<file path="config.mk">
export PLATFORM = asap7
export DESIGN_NAME = led_pwm_periph
export DESIGN_NICKNAME = d
export VERILOG_FILES = /design/src/rtl/led_pwm_periph.sv
export SDC_FILE = /design/constraint.sdc
export NUM_CORES = 1
export LEC_CHECK = 0
export BUFFER_PORTS_ARGS = -buffer_cell BUFx2_ASAP7_75t_R
export CORE_MARGIN = 1
export CORE_UTILIZATION = 45
export CORNER = BC
export CTS_CLUSTER_SIZE = 25
export DETAILED_ROUTE_END_ITERATION = 6
export GPL_TIMING_DRIVEN = 0
export PLACE_DENSITY = 0.73
export SLEW_MARGIN = 20
export SYNTH_ARGS = -nofsm -noshare
export SYNTH_HDL_FRONTEND = slang
export SYNTH_SLANG_ARGS = --single-unit
</file>
<file path="constraint.sdc">
# times in ps, capacitances in fF
create_clock -name clk -period 620 [get_ports clk]
set_input_delay 31 -clock clk [delete_from_list [all_inputs] [get_ports clk]]
set_output_delay 31 -clock clk [all_outputs]
set_load 1 [all_outputs]
</file>
<file path="src/rtl/led_pwm_periph.sv">
// LED / RGB PWM peripheral.
// A small register file (CTRL, DUTY, PRESCALE, STATUS) sits on a simple
// strobe bus. It drives a static LED and three PWM colour channels. The PWM
// timebase is a 16-bit prescaler feeding an 8-bit period counter. Duty values
// are double-buffered so that a period is never altered once it has started.
module led_pwm_periph #(
  parameter logic [15:0] PRESCALE_RST   = 16'd46,
  parameter bit          LED_ACTIVE_LOW = 1'b1
) (
  input  logic        clk,
  input  logic        rst,
  input  logic        wr_en,
  input  logic        rd_en,
  input  logic [3:0]  addr,
  input  logic [31:0] wdata,
  output logic [31:0] rdata,
  output logic        rvalid,
  output logic        LED,
  output logic        RGB_R,
  output logic        RGB_G,
  output logic        RGB_B
);

  // Register indices decoded from addr[3:2]; addr[1:0] is a byte offset and is ignored
  typedef enum logic [1:0] {
    REG_CTRL     = 2'd0,
    REG_DUTY     = 2'd1,
    REG_PRESCALE = 2'd2,
    REG_STATUS   = 2'd3
  } reg_sel_e;

  // Convert a logical "lit" request into the physical pin level
  function automatic logic pin_drive(input logic lit);
    return LED_ACTIVE_LOW ? ~lit : lit;
  endfunction

  // Compare a channel's shadow duty against the period counter
  function automatic logic pwm_lit(input logic en, input logic [7:0] cnt,
                                   input logic [7:0] duty);
    return en && (cnt < duty);
  endfunction

  reg_sel_e    sel;

  // Software-visible registers
  logic        ctrl_en;
  logic        ctrl_led;
  logic [23:0] duty;
  logic [15:0] prescale;
  logic        status_flag;

  // Timebase and shadow duties
  logic [15:0] psc_cnt;
  logic [7:0]  pwm_cnt;
  logic [7:0]  shadow_r;
  logic [7:0]  shadow_g;
  logic [7:0]  shadow_b;

  // Compare stage outputs (combinational, feed the pin flops)
  logic        psc_wrap_p0;
  logic        tick_p0;
  logic        boundary_p0;
  logic        lit_r_p0;
  logic        lit_g_p0;
  logic        lit_b_p0;
  logic        lit_led_p0;

  // Pin flops
  logic        led_p1;
  logic        rgb_r_p1;
  logic        rgb_g_p1;
  logic        rgb_b_p1;

  // Bus side
  logic        wr_ctrl;
  logic        wr_duty;
  logic        wr_prescale;
  logic        wr_status;
  logic [31:0] rd_mux;

  // Address bits and write-data bits that no register uses
  logic        unused_bits;

  assign sel         = reg_sel_e'(addr[3:2]);
  assign unused_bits = ^{addr[1:0], wdata[31:24]};

  assign wr_ctrl     = wr_en && (sel == REG_CTRL);
  assign wr_duty     = wr_en && (sel == REG_DUTY);
  assign wr_prescale = wr_en && (sel == REG_PRESCALE);
  assign wr_status   = wr_en && (sel == REG_STATUS);

  // Register write port; reset wins over a simultaneous write
  always_ff @(posedge clk) begin
    if (rst) begin
      ctrl_en  <= 1'b0;
      ctrl_led <= 1'b0;
      duty     <= 24'd0;
      prescale <= PRESCALE_RST;
    end else begin
      if (wr_ctrl) begin
        ctrl_en  <= wdata[0];
        ctrl_led <= wdata[1];
      end
      if (wr_duty) begin
        duty <= wdata[23:0];
      end
      if (wr_prescale) begin
        prescale <= wdata[15:0];
      end
    end
  end

  // ---- stage p0: timebase compare ----
  // Prescaler wraps at >= so a PRESCALE lowered below the running count wraps on the next cycle
  always_comb begin
    psc_wrap_p0 = (psc_cnt >= prescale);
    tick_p0     = ctrl_en && psc_wrap_p0;
    boundary_p0 = tick_p0 && (pwm_cnt == 8'hFF);
  end

  // Prescaler and PWM period counter, both held at zero while disabled
  always_ff @(posedge clk) begin
    if (rst || !ctrl_en) begin
      psc_cnt <= 16'd0;
      pwm_cnt <= 8'd0;
    end else begin
      psc_cnt <= psc_wrap_p0 ? 16'd0 : psc_cnt + 16'd1;
      if (tick_p0) begin
        pwm_cnt <= pwm_cnt + 8'd1;
      end
    end
  end

  // Shadow duties track DUTY while disabled, otherwise reload only at the period boundary
  always_ff @(posedge clk) begin
    if (rst) begin
      shadow_r <= 8'd0;
      shadow_g <= 8'd0;
      shadow_b <= 8'd0;
    end else if (!ctrl_en || boundary_p0) begin
      shadow_r <= duty[7:0];
      shadow_g <= duty[15:8];
      shadow_b <= duty[23:16];
    end
  end

  // Sticky period-boundary flag; a new boundary outranks a same-cycle clear so no event is lost
  always_ff @(posedge clk) begin
    if (rst) begin
      status_flag <= 1'b0;
    end else if (boundary_p0) begin
      status_flag <= 1'b1;
    end else if (wr_status) begin
      status_flag <= 1'b0;
    end
  end

  // Per-channel lit decision from the current count and shadow duty
  always_comb begin
    lit_r_p0   = pwm_lit(ctrl_en, pwm_cnt, shadow_r);
    lit_g_p0   = pwm_lit(ctrl_en, pwm_cnt, shadow_g);
    lit_b_p0   = pwm_lit(ctrl_en, pwm_cnt, shadow_b);
    lit_led_p0 = ctrl_led;
  end

  // ---- stage p1: pin flops, polarity applied here only ----
  // Registered pin drives; reset forces every pin dark
  always_ff @(posedge clk) begin
    if (rst) begin
      led_p1   <= pin_drive(1'b0);
      rgb_r_p1 <= pin_drive(1'b0);
      rgb_g_p1 <= pin_drive(1'b0);
      rgb_b_p1 <= pin_drive(1'b0);
    end else begin
      led_p1   <= pin_drive(lit_led_p0);
      rgb_r_p1 <= pin_drive(lit_r_p0);
      rgb_g_p1 <= pin_drive(lit_g_p0);
      rgb_b_p1 <= pin_drive(lit_b_p0);
    end
  end

  assign LED   = led_p1;
  assign RGB_R = rgb_r_p1;
  assign RGB_G = rgb_g_p1;
  assign RGB_B = rgb_b_p1;

  // Read multiplexer over the pre-write register contents
  always_comb begin
    rd_mux = 32'd0;
    unique case (sel)
      REG_CTRL:     rd_mux = {30'd0, ctrl_led, ctrl_en};
      REG_DUTY:     rd_mux = {8'd0, duty};
      REG_PRESCALE: rd_mux = {16'd0, prescale};
      REG_STATUS:   rd_mux = {23'd0, status_flag, pwm_cnt};
      default:      rd_mux = 32'd0;
    endcase
  end

  // Read response: one-cycle rvalid pulse, rdata held between reads
  always_ff @(posedge clk) begin
    if (rst) begin
      rvalid <= 1'b0;
      rdata  <= 32'd0;
    end else begin
      rvalid <= rd_en;
      if (rd_en) begin
        rdata <= rd_mux;
      end
    end
  end

endmodule
</file>
* Word-level counts from Yosys, hierarchy flattened
Index checks and enable logic that the tools add are counted.
Word-level totals: register bits after elaboration 128, bits of input ports 40, output and inout bits 37, logic and storage cells 48
Cells by class: add/subtract/negate cells 2, order comparisons 4, equality and inequality tests 4, muxes and demuxes 3, bitwise operators 4, reductions and logical operators 15
Operators by type and width (number):
- case mux 32 bit (4 select lines) | 1
- < comparator 8 bit | 3
- adder 16 x 1 -> 16 bit (second input constant) | 1
- greater-or-equal comparator 16 bit | 1
- logical AND 1 bit | 9
- adder 8 x 1 -> 8 bit (second input constant) | 1
- == test 8 bit (second input constant) | 1
- == test 2 bit (second input constant) | 2
- NOT 1 bit | 4
- == test 2 x 1 -> 1 bit (second input constant) | 1
- zero test 2 bit | 1
- logical OR 1 bit | 2
- two-way mux 1 bit | 2
- nonzero test 2 bit | 1
- OR reduction 2 bit | 1
- zero test 1 bit | 1

* Depth between registers and ports, before layout
Gate-level depths: netlist (run 1).
depth after elaboration 4, depth in mapped cells 8, mapped depth without buffers 7

* Worst setup path before layout (run 1)
Ideal clock, no wire load.
path type reg-to-reg, start reg psc_cnt[3], end reg psc_cnt[14], library setup time 14.9 ps, data arrival time 239.8 ps, data required time 605.1 ps, path slack 365.3 ps, stages on the path, launching flop included 8, path buffers 0, period minus slack after synthesis 254.7 ps, path through DFFHQNx1 -> OR5x1 -> OR3x2 -> OR3x2 -> OR4x2 -> OR3x2 -> XNOR2x1 -> AND2x4
Between the ends: longest elaborated chain between the ends 2, elaborated cells between the ends (all ways) 3, those cells by class add/sub (1); order compare (1); reduce/logical (1)
RTL lines:
- start: declaration | RTL line 53 | logic [15:0] psc_cnt;
- start signal: assignment | RTL line 127 | psc_cnt <= psc_wrap_p0 ? 16'd0 : psc_cnt + 16'd1;
- greater-or-equal comparator 16 bit | RTL line 116 | psc_wrap_p0 = (psc_cnt >= prescale);
- OR reduction 2 bit (no source line)
Parallel ways exist; a longest one is shown, timed or not. A chain may end at the register's enable or synchronous reset.

* Final worst setup path (run 1)
start reg prescale[15], end reg psc_cnt[13]
Between the ends: longest elaborated chain between the ends 2
RTL lines:
- start: declaration | RTL line 49 | logic [15:0] prescale;
- start signal: assignment | RTL line 108 | prescale <= wdata[15:0];
- greater-or-equal comparator 16 bit | RTL line 116
- OR reduction 2 bit (no source line)
No other way between the ends.

==> flow_metrics.env, run 1 <==
export IMPL_status="completed"
export IMPL_rows=51
export IMPL_leakage_nw=65.73
export IMPL_synth_top_cell_by_area="DFFHQNx1"
export IMPL_post_cts_resized=0
export IMPL_synth_distinct_cells=39
export IMPL_die_w_um=15.94
export IMPL_wl_m4_um=152
export IMPL_via_count=6651
export IMPL_synth_top_flop_cell="DFFHQNx1"
export IMPL_io_pins=77
export IMPL_fmax_ghz=3.613
export IMPL_core_area_um2=191.1
export IMPL_internal_power_w=0.0005657
export IMPL_synthXorXnorAreaFrac_pct=2.034
export IMPL_sw_frac_of_total_pct=22.97
export IMPL_post_place_ws_ps=342.5
export IMPL_cts_made_buffers=17
export IMPL_drive_gt1_share_pct=43.43
export IMPL_cp_end_kind="register"
export IMPL_synth_simple_area_share_pct=22.29
export IMPL_setup_tns_final_ps=0
export IMPL_die_h_um=15.94
export IMPL_synth_warnings=1
export IMPL_seqPwrFrac_pct=43.1
export IMPL_fin_skew_ps=3.504
export IMPL_dieArea_um2=254.1
export IMPL_cts_root_buffer="BUFx4"
export IMPL_io_buffers=54
export IMPL_clock_latency_ps=61
export IMPL_area_growth_pct=16.59
export IMPL_synth_seq_cells=120
export IMPL_antenna_cells=0
export IMPL_grt_pass1_wl_mm=2.963
export IMPL_worst_slew_pin_slew_ps=68.00
export IMPL_synth_fa_ha_area_share_pct=0.6003
export IMPL_synth_cells=680
export IMPL_netlist_area_um2=87.44
export IMPL_post_synth_top_count_cell="DFFHQNx1"
export IMPL_hpwl_mm=1.426
export IMPL_finalWirelength_mm=1.899
export IMPL_p_clk_share_pct=46.6
export IMPL_grtUsageTotal_pct=9.219
export IMPL_rsz0062_at_grt="false"
export IMPL_drt_first_pass_iters=4
export IMPL_fill_cells=906
export IMPL_slew_headroom_pct=78.75
export IMPL_async_flop_share_pct=0
export IMPL_p_per_area_nw_per_um2=7204
export IMPL_cp_arrival_ps=329
export IMPL_ant_nets=0
export IMPL_wl_per_cell_um=2.108
export IMPL_worst_setup_path_type="reg2reg"
export IMPL_nets=828
export IMPL_cts_sinks=120
export IMPL_final_hold_viol_count=0
export IMPL_cp_max_fo=10
export IMPL_ys_seq_area_share_pct=40.02
export IMPL_clkTransAtPathRegs_ps=11
export IMPL_startpoint_type="register"
export IMPL_cap_viol_max_count=0
export IMPL_wl_m2_um=708
export IMPL_h_tree_depth=4
export IMPL_ir_worst_vdd_mv=2.721
export IMPL_finalCriticalPeriod_ps=276.7
export IMPL_grt_pass1_vias=5957
export IMPL_worst_slack_ps=343.3
export IMPL_power_frac_comb_pct=10.3
export IMPL_synth_compound_area_share_pct=27.05
export IMPL_synth_top_area_share_pct=40.02
export IMPL_place_congestion=0.5899
export IMPL_ctsLongestPathBuffers=2
export IMPL_slew_violations=0
export IMPL_route_detailed_drc=0
export IMPL_cts_tree="done"
export IMPL_cp_data_required_time_ps=672
export IMPL_drt_iter0_markers=202
export IMPL_grt_remaining_overflow=0
export IMPL_grt_max_degree=17
export IMPL_synth_comb_area_leader="compound AO/OA/AOI/OAI gates"
export IMPL_switchingPower_w=0.0001687
export IMPL_yosys_top_cells_count="DFFHQNx1, OA211x2, INVx1, NAND2x1, NOR2x1"
export IMPL_min_path_type="in2reg"
export IMPL_setup_viol=0
export IMPL_viasPerCell=7.382
export IMPL_avgSynthCellArea_um2=0.1286
export IMPL_synthTopCellsByArea="DFFHQNx1, OA211x2, NAND2x1, NOR2x1, AO21x1"
export IMPL_post_route_period_util_pct=44.64
export IMPL_start_util_pct=45.75
export IMPL_dr_wl_m3_um=970
[worst max-delay path: stages, from the launching register on]
cell,delay (ps)
DFFHQNx1,53
XNOR2x2,29
OA211x2,26
OA211x2,29
AO221x1,28
AO21x1,25
NOR2x1,25
BUFx3,27
AND3x1,21
[metal layers]
metal	track usage [%]	part of all wire (%)
M4	2.619	8.0
M7	0	0
M5	2.392	3.5
M6	0	0
M3	19.33	51
M2	20.33	37
[logic make-up (layout without fill, tap and decap cells)]
family	after synthesis	after routing
and+or+nand+nor	218	218
AOI/OAI and AO/OA	204	204
DFF	120	120
adders and majority gates	4	4
other	1	8
xor gates and xnor gates	11	11
buffers and inverters	122	234
[cell usage in the layout (no fill, tap or decap), types with 15 or more instances in the layout]
cell type,instances
BUFx2,137
DFFHQNx1,120
OR3x1,24
AO21x1,45
INVx1,67
BUFx10,16
OA211x2,85
NAND2x1,65
AND2x2,15
NOR2x1,63
AND3x1,24
OA21x2,29
[per-stage QoR]
stage          cell area [µm²]  hold slack, ps  instances  utilization, %  power (W)
2_1_floorplan            87.74           36.72        687               -  0.0003804
6_report                 101.9           3.367        901           53.35  0.0007344
3_5_place_dp             94.65           38.43        843           49.53  0.0003960
3_3_place_gp             94.65           37.77        843           49.53  0.0003953
5_1_grt                  101.9         0.09404        901           53.35  0.0007482
4_1_cts                  101.7          0.8926        897           53.19  0.0007344
[state kept, by name, indices dropped and copies added (netlist names), 8 cells and up]
register,flops
pwm_cnt,8
shadow_r,8
shadow_g,8
psc_cnt,16
rdata,24
prescale,16
duty,24
shadow_b,8
[path summary, 6_finish.rpt]
path              cells after the start           to    startpoint  slack, ps
hold / removal                        3      duty[5]      wdata[5]          3
setup reg to reg                      8  psc_cnt[13]  prescale[15]        343
hold reg to reg                       1   pwm_cnt[7]    pwm_cnt[7]         40
setup / recovery                      8  psc_cnt[13]  prescale[15]        343
[what timing repair did]
action,CTS,global route
hold endpoints to repair,41,4
setup buffers,0,0
hold buffers,24,4
[cell type report]
type | count | area (µm²) | area share [%]
inverter | 67 | 2.931 | 2.875
timing repair buffer | 82 | 5.978 | 5.864
multi-input combinational | 437 | 45.45 | 44.58
buffer | 55 | 4.024 | 3.947
clock buffer | 26 | 4.928 | 4.834
tap | 102 | 2.974 | 2.918
sequential | 120 | 34.99 | 34.33
clock inverter | 4 | 0.3208 | 0.3146
tie | 8 | 0.3499 | 0.3433
[power by group through the flow]
stage	combinational, W	clock [W]	sequential [W]
2_1_floorplan	0.0000572	0	0.000323
3_3_place_gp	0.0000707	0	0.000325
3_5_place_dp	0.0000711	0	0.000325
4_1_cts	0.0000748	0.000343	0.000317
5_1_grt	0.0000788	0.000352	0.000317
6_report	0.0000757	0.000342	0.000317
No activity file was read; power rests on OpenSTA's default activity.
==> inputs of run 2 (changes only) <==
==> constraint.sdc (replaced) <==
# times in ps, capacitances in fF
create_clock -name clk -period 268 [get_ports clk]
set_input_delay 13.4 -clock clk [delete_from_list [all_inputs] [get_ports clk]]
set_output_delay 13.4 -clock clk [all_outputs]
set_load 1 [all_outputs]
==> flow_metrics.env, run 2 (synthesized netlist as in run 1, its figures left out) <==
export IMPL_status="completed"
export IMPL_layout_commonest_cell="BUFx2"
export IMPL_busiest_layer="M2"
export IMPL_slew_violations=0
export IMPL_via_count=6926
export IMPL_power_frac_comb_pct=11.4
export IMPL_drt_iter0_markers=179
export IMPL_grt_remaining_overflow=0
export IMPL_max_stage_delay_ps=47
export IMPL_ir_worst_vdd_mv=6.306
export IMPL_io_pins=77
export IMPL_startpoint_type="register"
export IMPL_fin_skew_ps=3.791
export IMPL_fin_util_pct=55.94
export IMPL_worst_slew_pin_slew_ps=67.70
export IMPL_p_per_area_nw_per_um2=16100
export IMPL_rsz0062_at_grt="true"
export IMPL_setup_viol=0
export IMPL_seqPwrFrac_pct=42.6
export IMPL_cts_made_buffers=17
export IMPL_cts_root_buffer="BUFx4"
export IMPL_path_buf_inv=0
export IMPL_place_congestion=0.5899
export IMPL_crit_path_cell_trace="OR5x1, OR3x2, OR3x2, OR4x2, OR3x2, XNOR2x1, AND2x4"
export IMPL_switchingPower_w=0.0003963
export IMPL_grt_pass1_wl_mm=3.047
export IMPL_finalCriticalPeriod_ps=264.8
export IMPL_grt_use_m2_pct=20.77
export IMPL_slew_headroom_pct=78.84
export IMPL_grt_max_degree=17
export IMPL_fill_cells=899
export IMPL_ctsLongestPathBuffers=2
export IMPL_cp_max_fo=5
export IMPL_final_hold_viol_count=0
export IMPL_cts_tree="done"
export IMPL_reg_top3="duty (24), rdata (24)"
export IMPL_route_detailed_drc=0
export IMPL_worst_slack_ps=3.179
export IMPL_core_area_um2=191.1
export IMPL_cap_viol_max_count=0
export IMPL_viasPerCell=7.170
export IMPL_cpMostUsedCell="OR3x2"
export IMPL_p_clk_share_pct=46.0
export IMPL_worst_path_max_delay_cell="DFFHQNx1"
export IMPL_post_route_period_util_pct=98.81
export IMPL_fmax_ghz=3.776
export IMPL_die_h_um=15.94
export IMPL_fin_total_pwr_w=0.001721
export IMPL_clock_latency_ps=62
export IMPL_cp_end_kind="register"
export IMPL_dieArea_um2=254.1
export IMPL_sw_frac_of_total_pct=23.03
export IMPL_die_w_um=15.94
export IMPL_drive_gt1_share_pct=48.15
export IMPL_nets=893
export IMPL_wl_per_cell_um=2.007
export IMPL_area_growth_pct=22.26
export IMPL_hpwl_mm=1.426
export IMPL_grt_util_m3_pct=19.99
export IMPL_clkTransAtPathRegs_ps=11
export IMPL_leakage_nw=69.62
export IMPL_grtUsageTotal_pct=9.445
export IMPL_finalWirelength_mm=1.939
export IMPL_io_buffers=54
export IMPL_antenna_cells=0
export IMPL_fin_cells=966
export IMPL_drt_first_pass_iters=4
export IMPL_ant_nets=0
export IMPL_start_util_pct=45.75
export IMPL_min_path_type="in2reg"
export IMPL_post_place_ws_ps=-9.513
export IMPL_cts_sinks=120
export IMPL_worst_setup_path_type="reg2reg"
export IMPL_internal_power_w=0.001325
export IMPL_placedCellCount=843
export IMPL_cp_data_required_time_ps=324
export IMPL_use_m4_pct=2.603
export IMPL_h_tree_depth=4
export IMPL_rows=51
export IMPL_setup_tns_final_ps=0
export IMPL_final_cell_mix="BUFx2, DFFHQNx1, OA211x2, INVx1, NAND2x1"
export IMPL_cp_arrival_ps=321
export IMPL_grt_pass1_vias=6202
export IMPL_path_delay_family="simple AND/OR/NAND/NOR gates"
-- run 2: cell count changes in the layout (fill, tap and decap cells not counted), sizes merged --
| cell | delta |
|---|---|
| BUF | +65 |
-- run 2: what timing repair did --
action                                 CTS  global route
setup endpoints to repair               15            31
gates resized for setup                  3             5
endpoints found under the hold margin   48             4
pin swaps                                0             1
setup buffers                            0             4
hold buffers                            88             1
-- run 2: power groups by stage --
stage / registers [W] / logic, W / clock network, W
after floorplan: 0.000748 / 0.000132 / 0
after CTS: 0.000733 / 0.000193 / 0.000793
after detailed placement: 0.000752 / 0.000165 / 0
after global routing: 0.000733 / 0.000204 / 0.000816
after global placement: 0.000751 / 0.000163 / 0
final: 0.000732 / 0.000197 / 0.000792
-- run 2: worst reg2reg max path: cells and delay by family, from the launching register on --
family	cells	stage delay, ps
AND/OR/NAND/NOR	6	195
flip-flops	1	47
XOR/XNOR	1	18
-- run 2: metrics by stage --
stage	cell area, µm²	hold WS, ps
detailed placement	94.65	36.08
CTS	106.4	0.09577
finish	106.9	3.845
floorplan	87.74	24.36
global placement	94.65	36.03
global route	106.9	2.090
-- run 2: layer usage --
layer,routed length [µm],part of all wire [%]
M7,0,0
M2,716,37
M4,159,8.2
M6,0,0
M3,1008,52
M5,54,2.8
-- run 2: worst paths after layout --
check | slack (ps) | cells after the start | start | end
worst min-delay path | 4 | 5 | wr_en | status_flag
worst min register to register | 39 | 1 | pwm_cnt[7] | pwm_cnt[7]
worst max register to register | 3 | 7 | psc_cnt[0] | psc_cnt[14]
worst max-delay path | 3 | 7 | psc_cnt[0] | psc_cnt[14]
-- run 2: area by class of cell --
cell class,instances,area (µm²),area share (%)
repair buffers,147,10.77,10.08
inverters,67,2.931,2.741
flip-flops and latches,120,35.04,32.77
clock buffers,26,4.928,4.610
tie cells,8,0.3499,0.3273
clock inverters,4,0.3208,0.3001
plain buffers,55,4.082,3.819
multi-input cells,437,45.50,42.57
well taps,102,2.974,2.782
==> inputs of run 3 (changes only) <==
--- a/config.mk
+++ b/config.mk
@@ -6,9 +6,12 @@
 export NUM_CORES = 1
 export LEC_CHECK = 0
 export BUFFER_PORTS_ARGS = -buffer_cell BUFx2_ASAP7_75t_R
+export CAP_MARGIN = 10
 export CORE_MARGIN = 1
 export CORE_UTILIZATION = 45
 export CORNER = BC
+export CTS_BUF_LIST = BUFx4_ASAP7_75t_R
+export CTS_CLUSTER_DIAMETER = 10
 export CTS_CLUSTER_SIZE = 25
 export DETAILED_ROUTE_END_ITERATION = 6
 export GPL_TIMING_DRIVEN = 0
==> flow_metrics.env, run 3 (synthesized netlist as in run 1, its figures left out) <==
export IMPL_viasPerCell=7.202
export IMPL_finalCriticalPeriod_ps=264.0
export IMPL_worstHoldStart="wdata[17]"
export IMPL_rows=51
export IMPL_slew_violations=0
export IMPL_cap_viol_max_count=0
export IMPL_power_frac_comb_pct=13.8
export IMPL_grtUsageTotal_pct=9.303
export IMPL_cts_root_buffer="BUFx4"
export IMPL_setup_viol=0
export IMPL_die_h_um=15.94
export IMPL_critical_path_depth=7
export IMPL_wl_per_cell_um=2.043
export IMPL_fin_util_pct=53.38
export IMPL_fin_skew_ps=3.690
export IMPL_rsz0062_at_grt="true"
export IMPL_fin_total_pwr_w=0.001350
export IMPL_sw_frac_of_total_pct=27.25
export IMPL_switchingPower_w=0.0003679
export IMPL_cts_made_buffers=17
export IMPL_cts_tree="done"
export IMPL_cp_data_required_time_ps=319
export IMPL_grt_max_degree=17
export IMPL_drive_gt1_share_pct=46.15
export IMPL_timing_rr_start="psc_cnt[0]"
export IMPL_cpMostUsedCell="OR3x2"
export IMPL_layout_commonest_cell="BUFx2"
export IMPL_reg_top3="duty (24), rdata (24)"
export IMPL_core_area_um2=191.1
export IMPL_max_stage_delay_ps=48
export IMPL_wl_m2_um=721
export IMPL_p_per_area_nw_per_um2=13240
export IMPL_worst_slew_pin_slew_ps=70.03
export IMPL_fmax_ghz=3.788
export IMPL_ir_worst_vdd_mv=4.189
export IMPL_area_growth_pct=16.68
export IMPL_clkTransAtPathRegs_ps=16
export IMPL_crit_path_cell_trace="OR5x1, OR3x2, OR3x2, OR4x2, OR3x2, XNOR2x1, AND2x4"
export IMPL_cts_sinks=120
export IMPL_min_path_type="in2reg"
export IMPL_status="completed"
export IMPL_antenna_cells=0
export IMPL_hpwl_mm=1.426
export IMPL_placed_cell_area_um2=94.65
export IMPL_r2r_end="psc_cnt[14]"
export IMPL_route_detailed_drc=0
export IMPL_cp_arrival_ps=315
export IMPL_post_route_period_util_pct=98.49
export IMPL_nets=861
export IMPL_final_hold_viol_count=0
export IMPL_drt_first_pass_iters=4
export IMPL_io_buffers=54
export IMPL_dr_wl_m3_um=981
export IMPL_leakage_nw=65.18
export IMPL_startpoint_type="register"
export IMPL_dieArea_um2=254.1
export IMPL_die_w_um=15.94
export IMPL_final_cell_mix="BUFx2, DFFHQNx1, OA211x2, INVx1, NAND2x1"
export IMPL_start_util_pct=45.75
export IMPL_ff2ff_setup_slack_ps=4
export IMPL_p_clk_share_pct=32.2
export IMPL_min_to="duty[17]"
export IMPL_placedCellCount=843
export IMPL_internal_power_w=0.0009822
export IMPL_grt_remaining_overflow=0
export IMPL_via_count=6727
export IMPL_ctsLongestPathBuffers=2
export IMPL_worst_path_max_delay_cell="DFFHQNx1"
export IMPL_hold_ws_ps=3.158
export IMPL_wl_m4_um=141
export IMPL_slew_headroom_pct=78.11
export IMPL_path_delay_family="simple AND/OR/NAND/NOR gates"
export IMPL_cp_end_kind="register"
export IMPL_cp_max_fo=5
export IMPL_drt_iter0_markers=186
export IMPL_ant_nets=0
export IMPL_worst_setup_path_type="reg2reg"
export IMPL_hold_path_cell_count=4
export IMPL_fin_cells=934
export IMPL_io_pins=77
export IMPL_grt_pass1_wl_mm=2.996
export IMPL_place_congestion=0.5899
export IMPL_h_tree_depth=4
export IMPL_path_buf_inv=0
export IMPL_final_area_um2=102.0
export IMPL_clock_latency_ps=54
export IMPL_seqPwrFrac_pct=53.9
export IMPL_grt_pass1_vias=6103
export IMPL_reg2reg_depth=7
export IMPL_finalWirelength_mm=1.908
==> run 3: changes by cell type in the layout (fill, tap and decap cells not counted), sizes merged <==
cell	change
BUF	-40
INV	+8
==> run 3: per-layer routing <==
| metal | track usage [%] | share of wire [%] | vias to the layer above |
|---|---|---|---|
| M7 | 0 | 0 | - |
| M6 | 0 | 0 | 0 |
| M5 | 2.752 | 3.4 | 0 |
| M4 | 2.367 | 7.4 | 76 |
| M3 | 19.50 | 51 | 379 |
| M2 | 20.47 | 38 | 3652 |
| M1 | - | - | 2620 |
==> run 3: metrics by stage <==
stage / worst slack [ps] / setup TNS, ps
global placement: -5.451 / -38.10
finish: 4.036 / 0
CTS: 1.266 / 0
floorplan: 13.29 / 0
detailed placement: -9.513 / -95.93
global route: -1.439 / -1.644
==> run 3: cell type report <==
type	count	area (µm²)
inverters	67	2.931
tie cells	8	0.3499
fillers	923	89.08
well taps	102	2.974
flip-flops and latches	120	35.04
clock buffers	18	1.837
clock inverters	12	0.8165
multi-input cells	437	45.50
plain buffers	55	4.097
repair buffers	115	8.471
==> run 3: worst max-delay path by stage <==
stage	slack, ps	to	startpoint
5_1_grt	-1	psc_cnt[14]	psc_cnt[0]
3_5_place_dp	-10	psc_cnt[13]	prescale[15]
6_report	4	psc_cnt[14]	psc_cnt[0]
3_3_place_gp	-5	psc_cnt[13]	prescale[15]
4_1_cts	1	psc_cnt[14]	psc_cnt[3]
2_1_floorplan	13	psc_cnt[14]	psc_cnt[3]
==> run 3: power groups by stage <==
stage / combinational, W / clock (W) / sequential, W
CTS: 0.000181 / 0.000436 / 0.000729
floorplan: 0.000132 / 0 / 0.000748
global route: 0.000194 / 0.000456 / 0.000729
finish: 0.000187 / 0.000435 / 0.000728
detailed placement: 0.000165 / 0 / 0.000752
global placement: 0.000163 / 0 / 0.000751
==> run 3: what timing repair did <==
| item | in CTS | in global routing |
|---|---|---|
| pin swaps | 0 | 1 |
| resized for setup | 4 | 5 |
| setup endpoints to repair | 17 | 31 |
| gates cloned | 0 | 0 |
| hold buffers | 51 | 4 |
| endpoints found under the hold margin | 48 | 4 |
| setup buffers | 0 | 6 |
==> run 3: worst reg2reg max path, stage by stage (launching register included) <==
cell and delay (ps):
DFFHQNx1 48, OR5x1 46, OR3x2 33, OR3x2 32
OR4x2 38, OR3x2 31, XNOR2x1 18, AND2x4 14
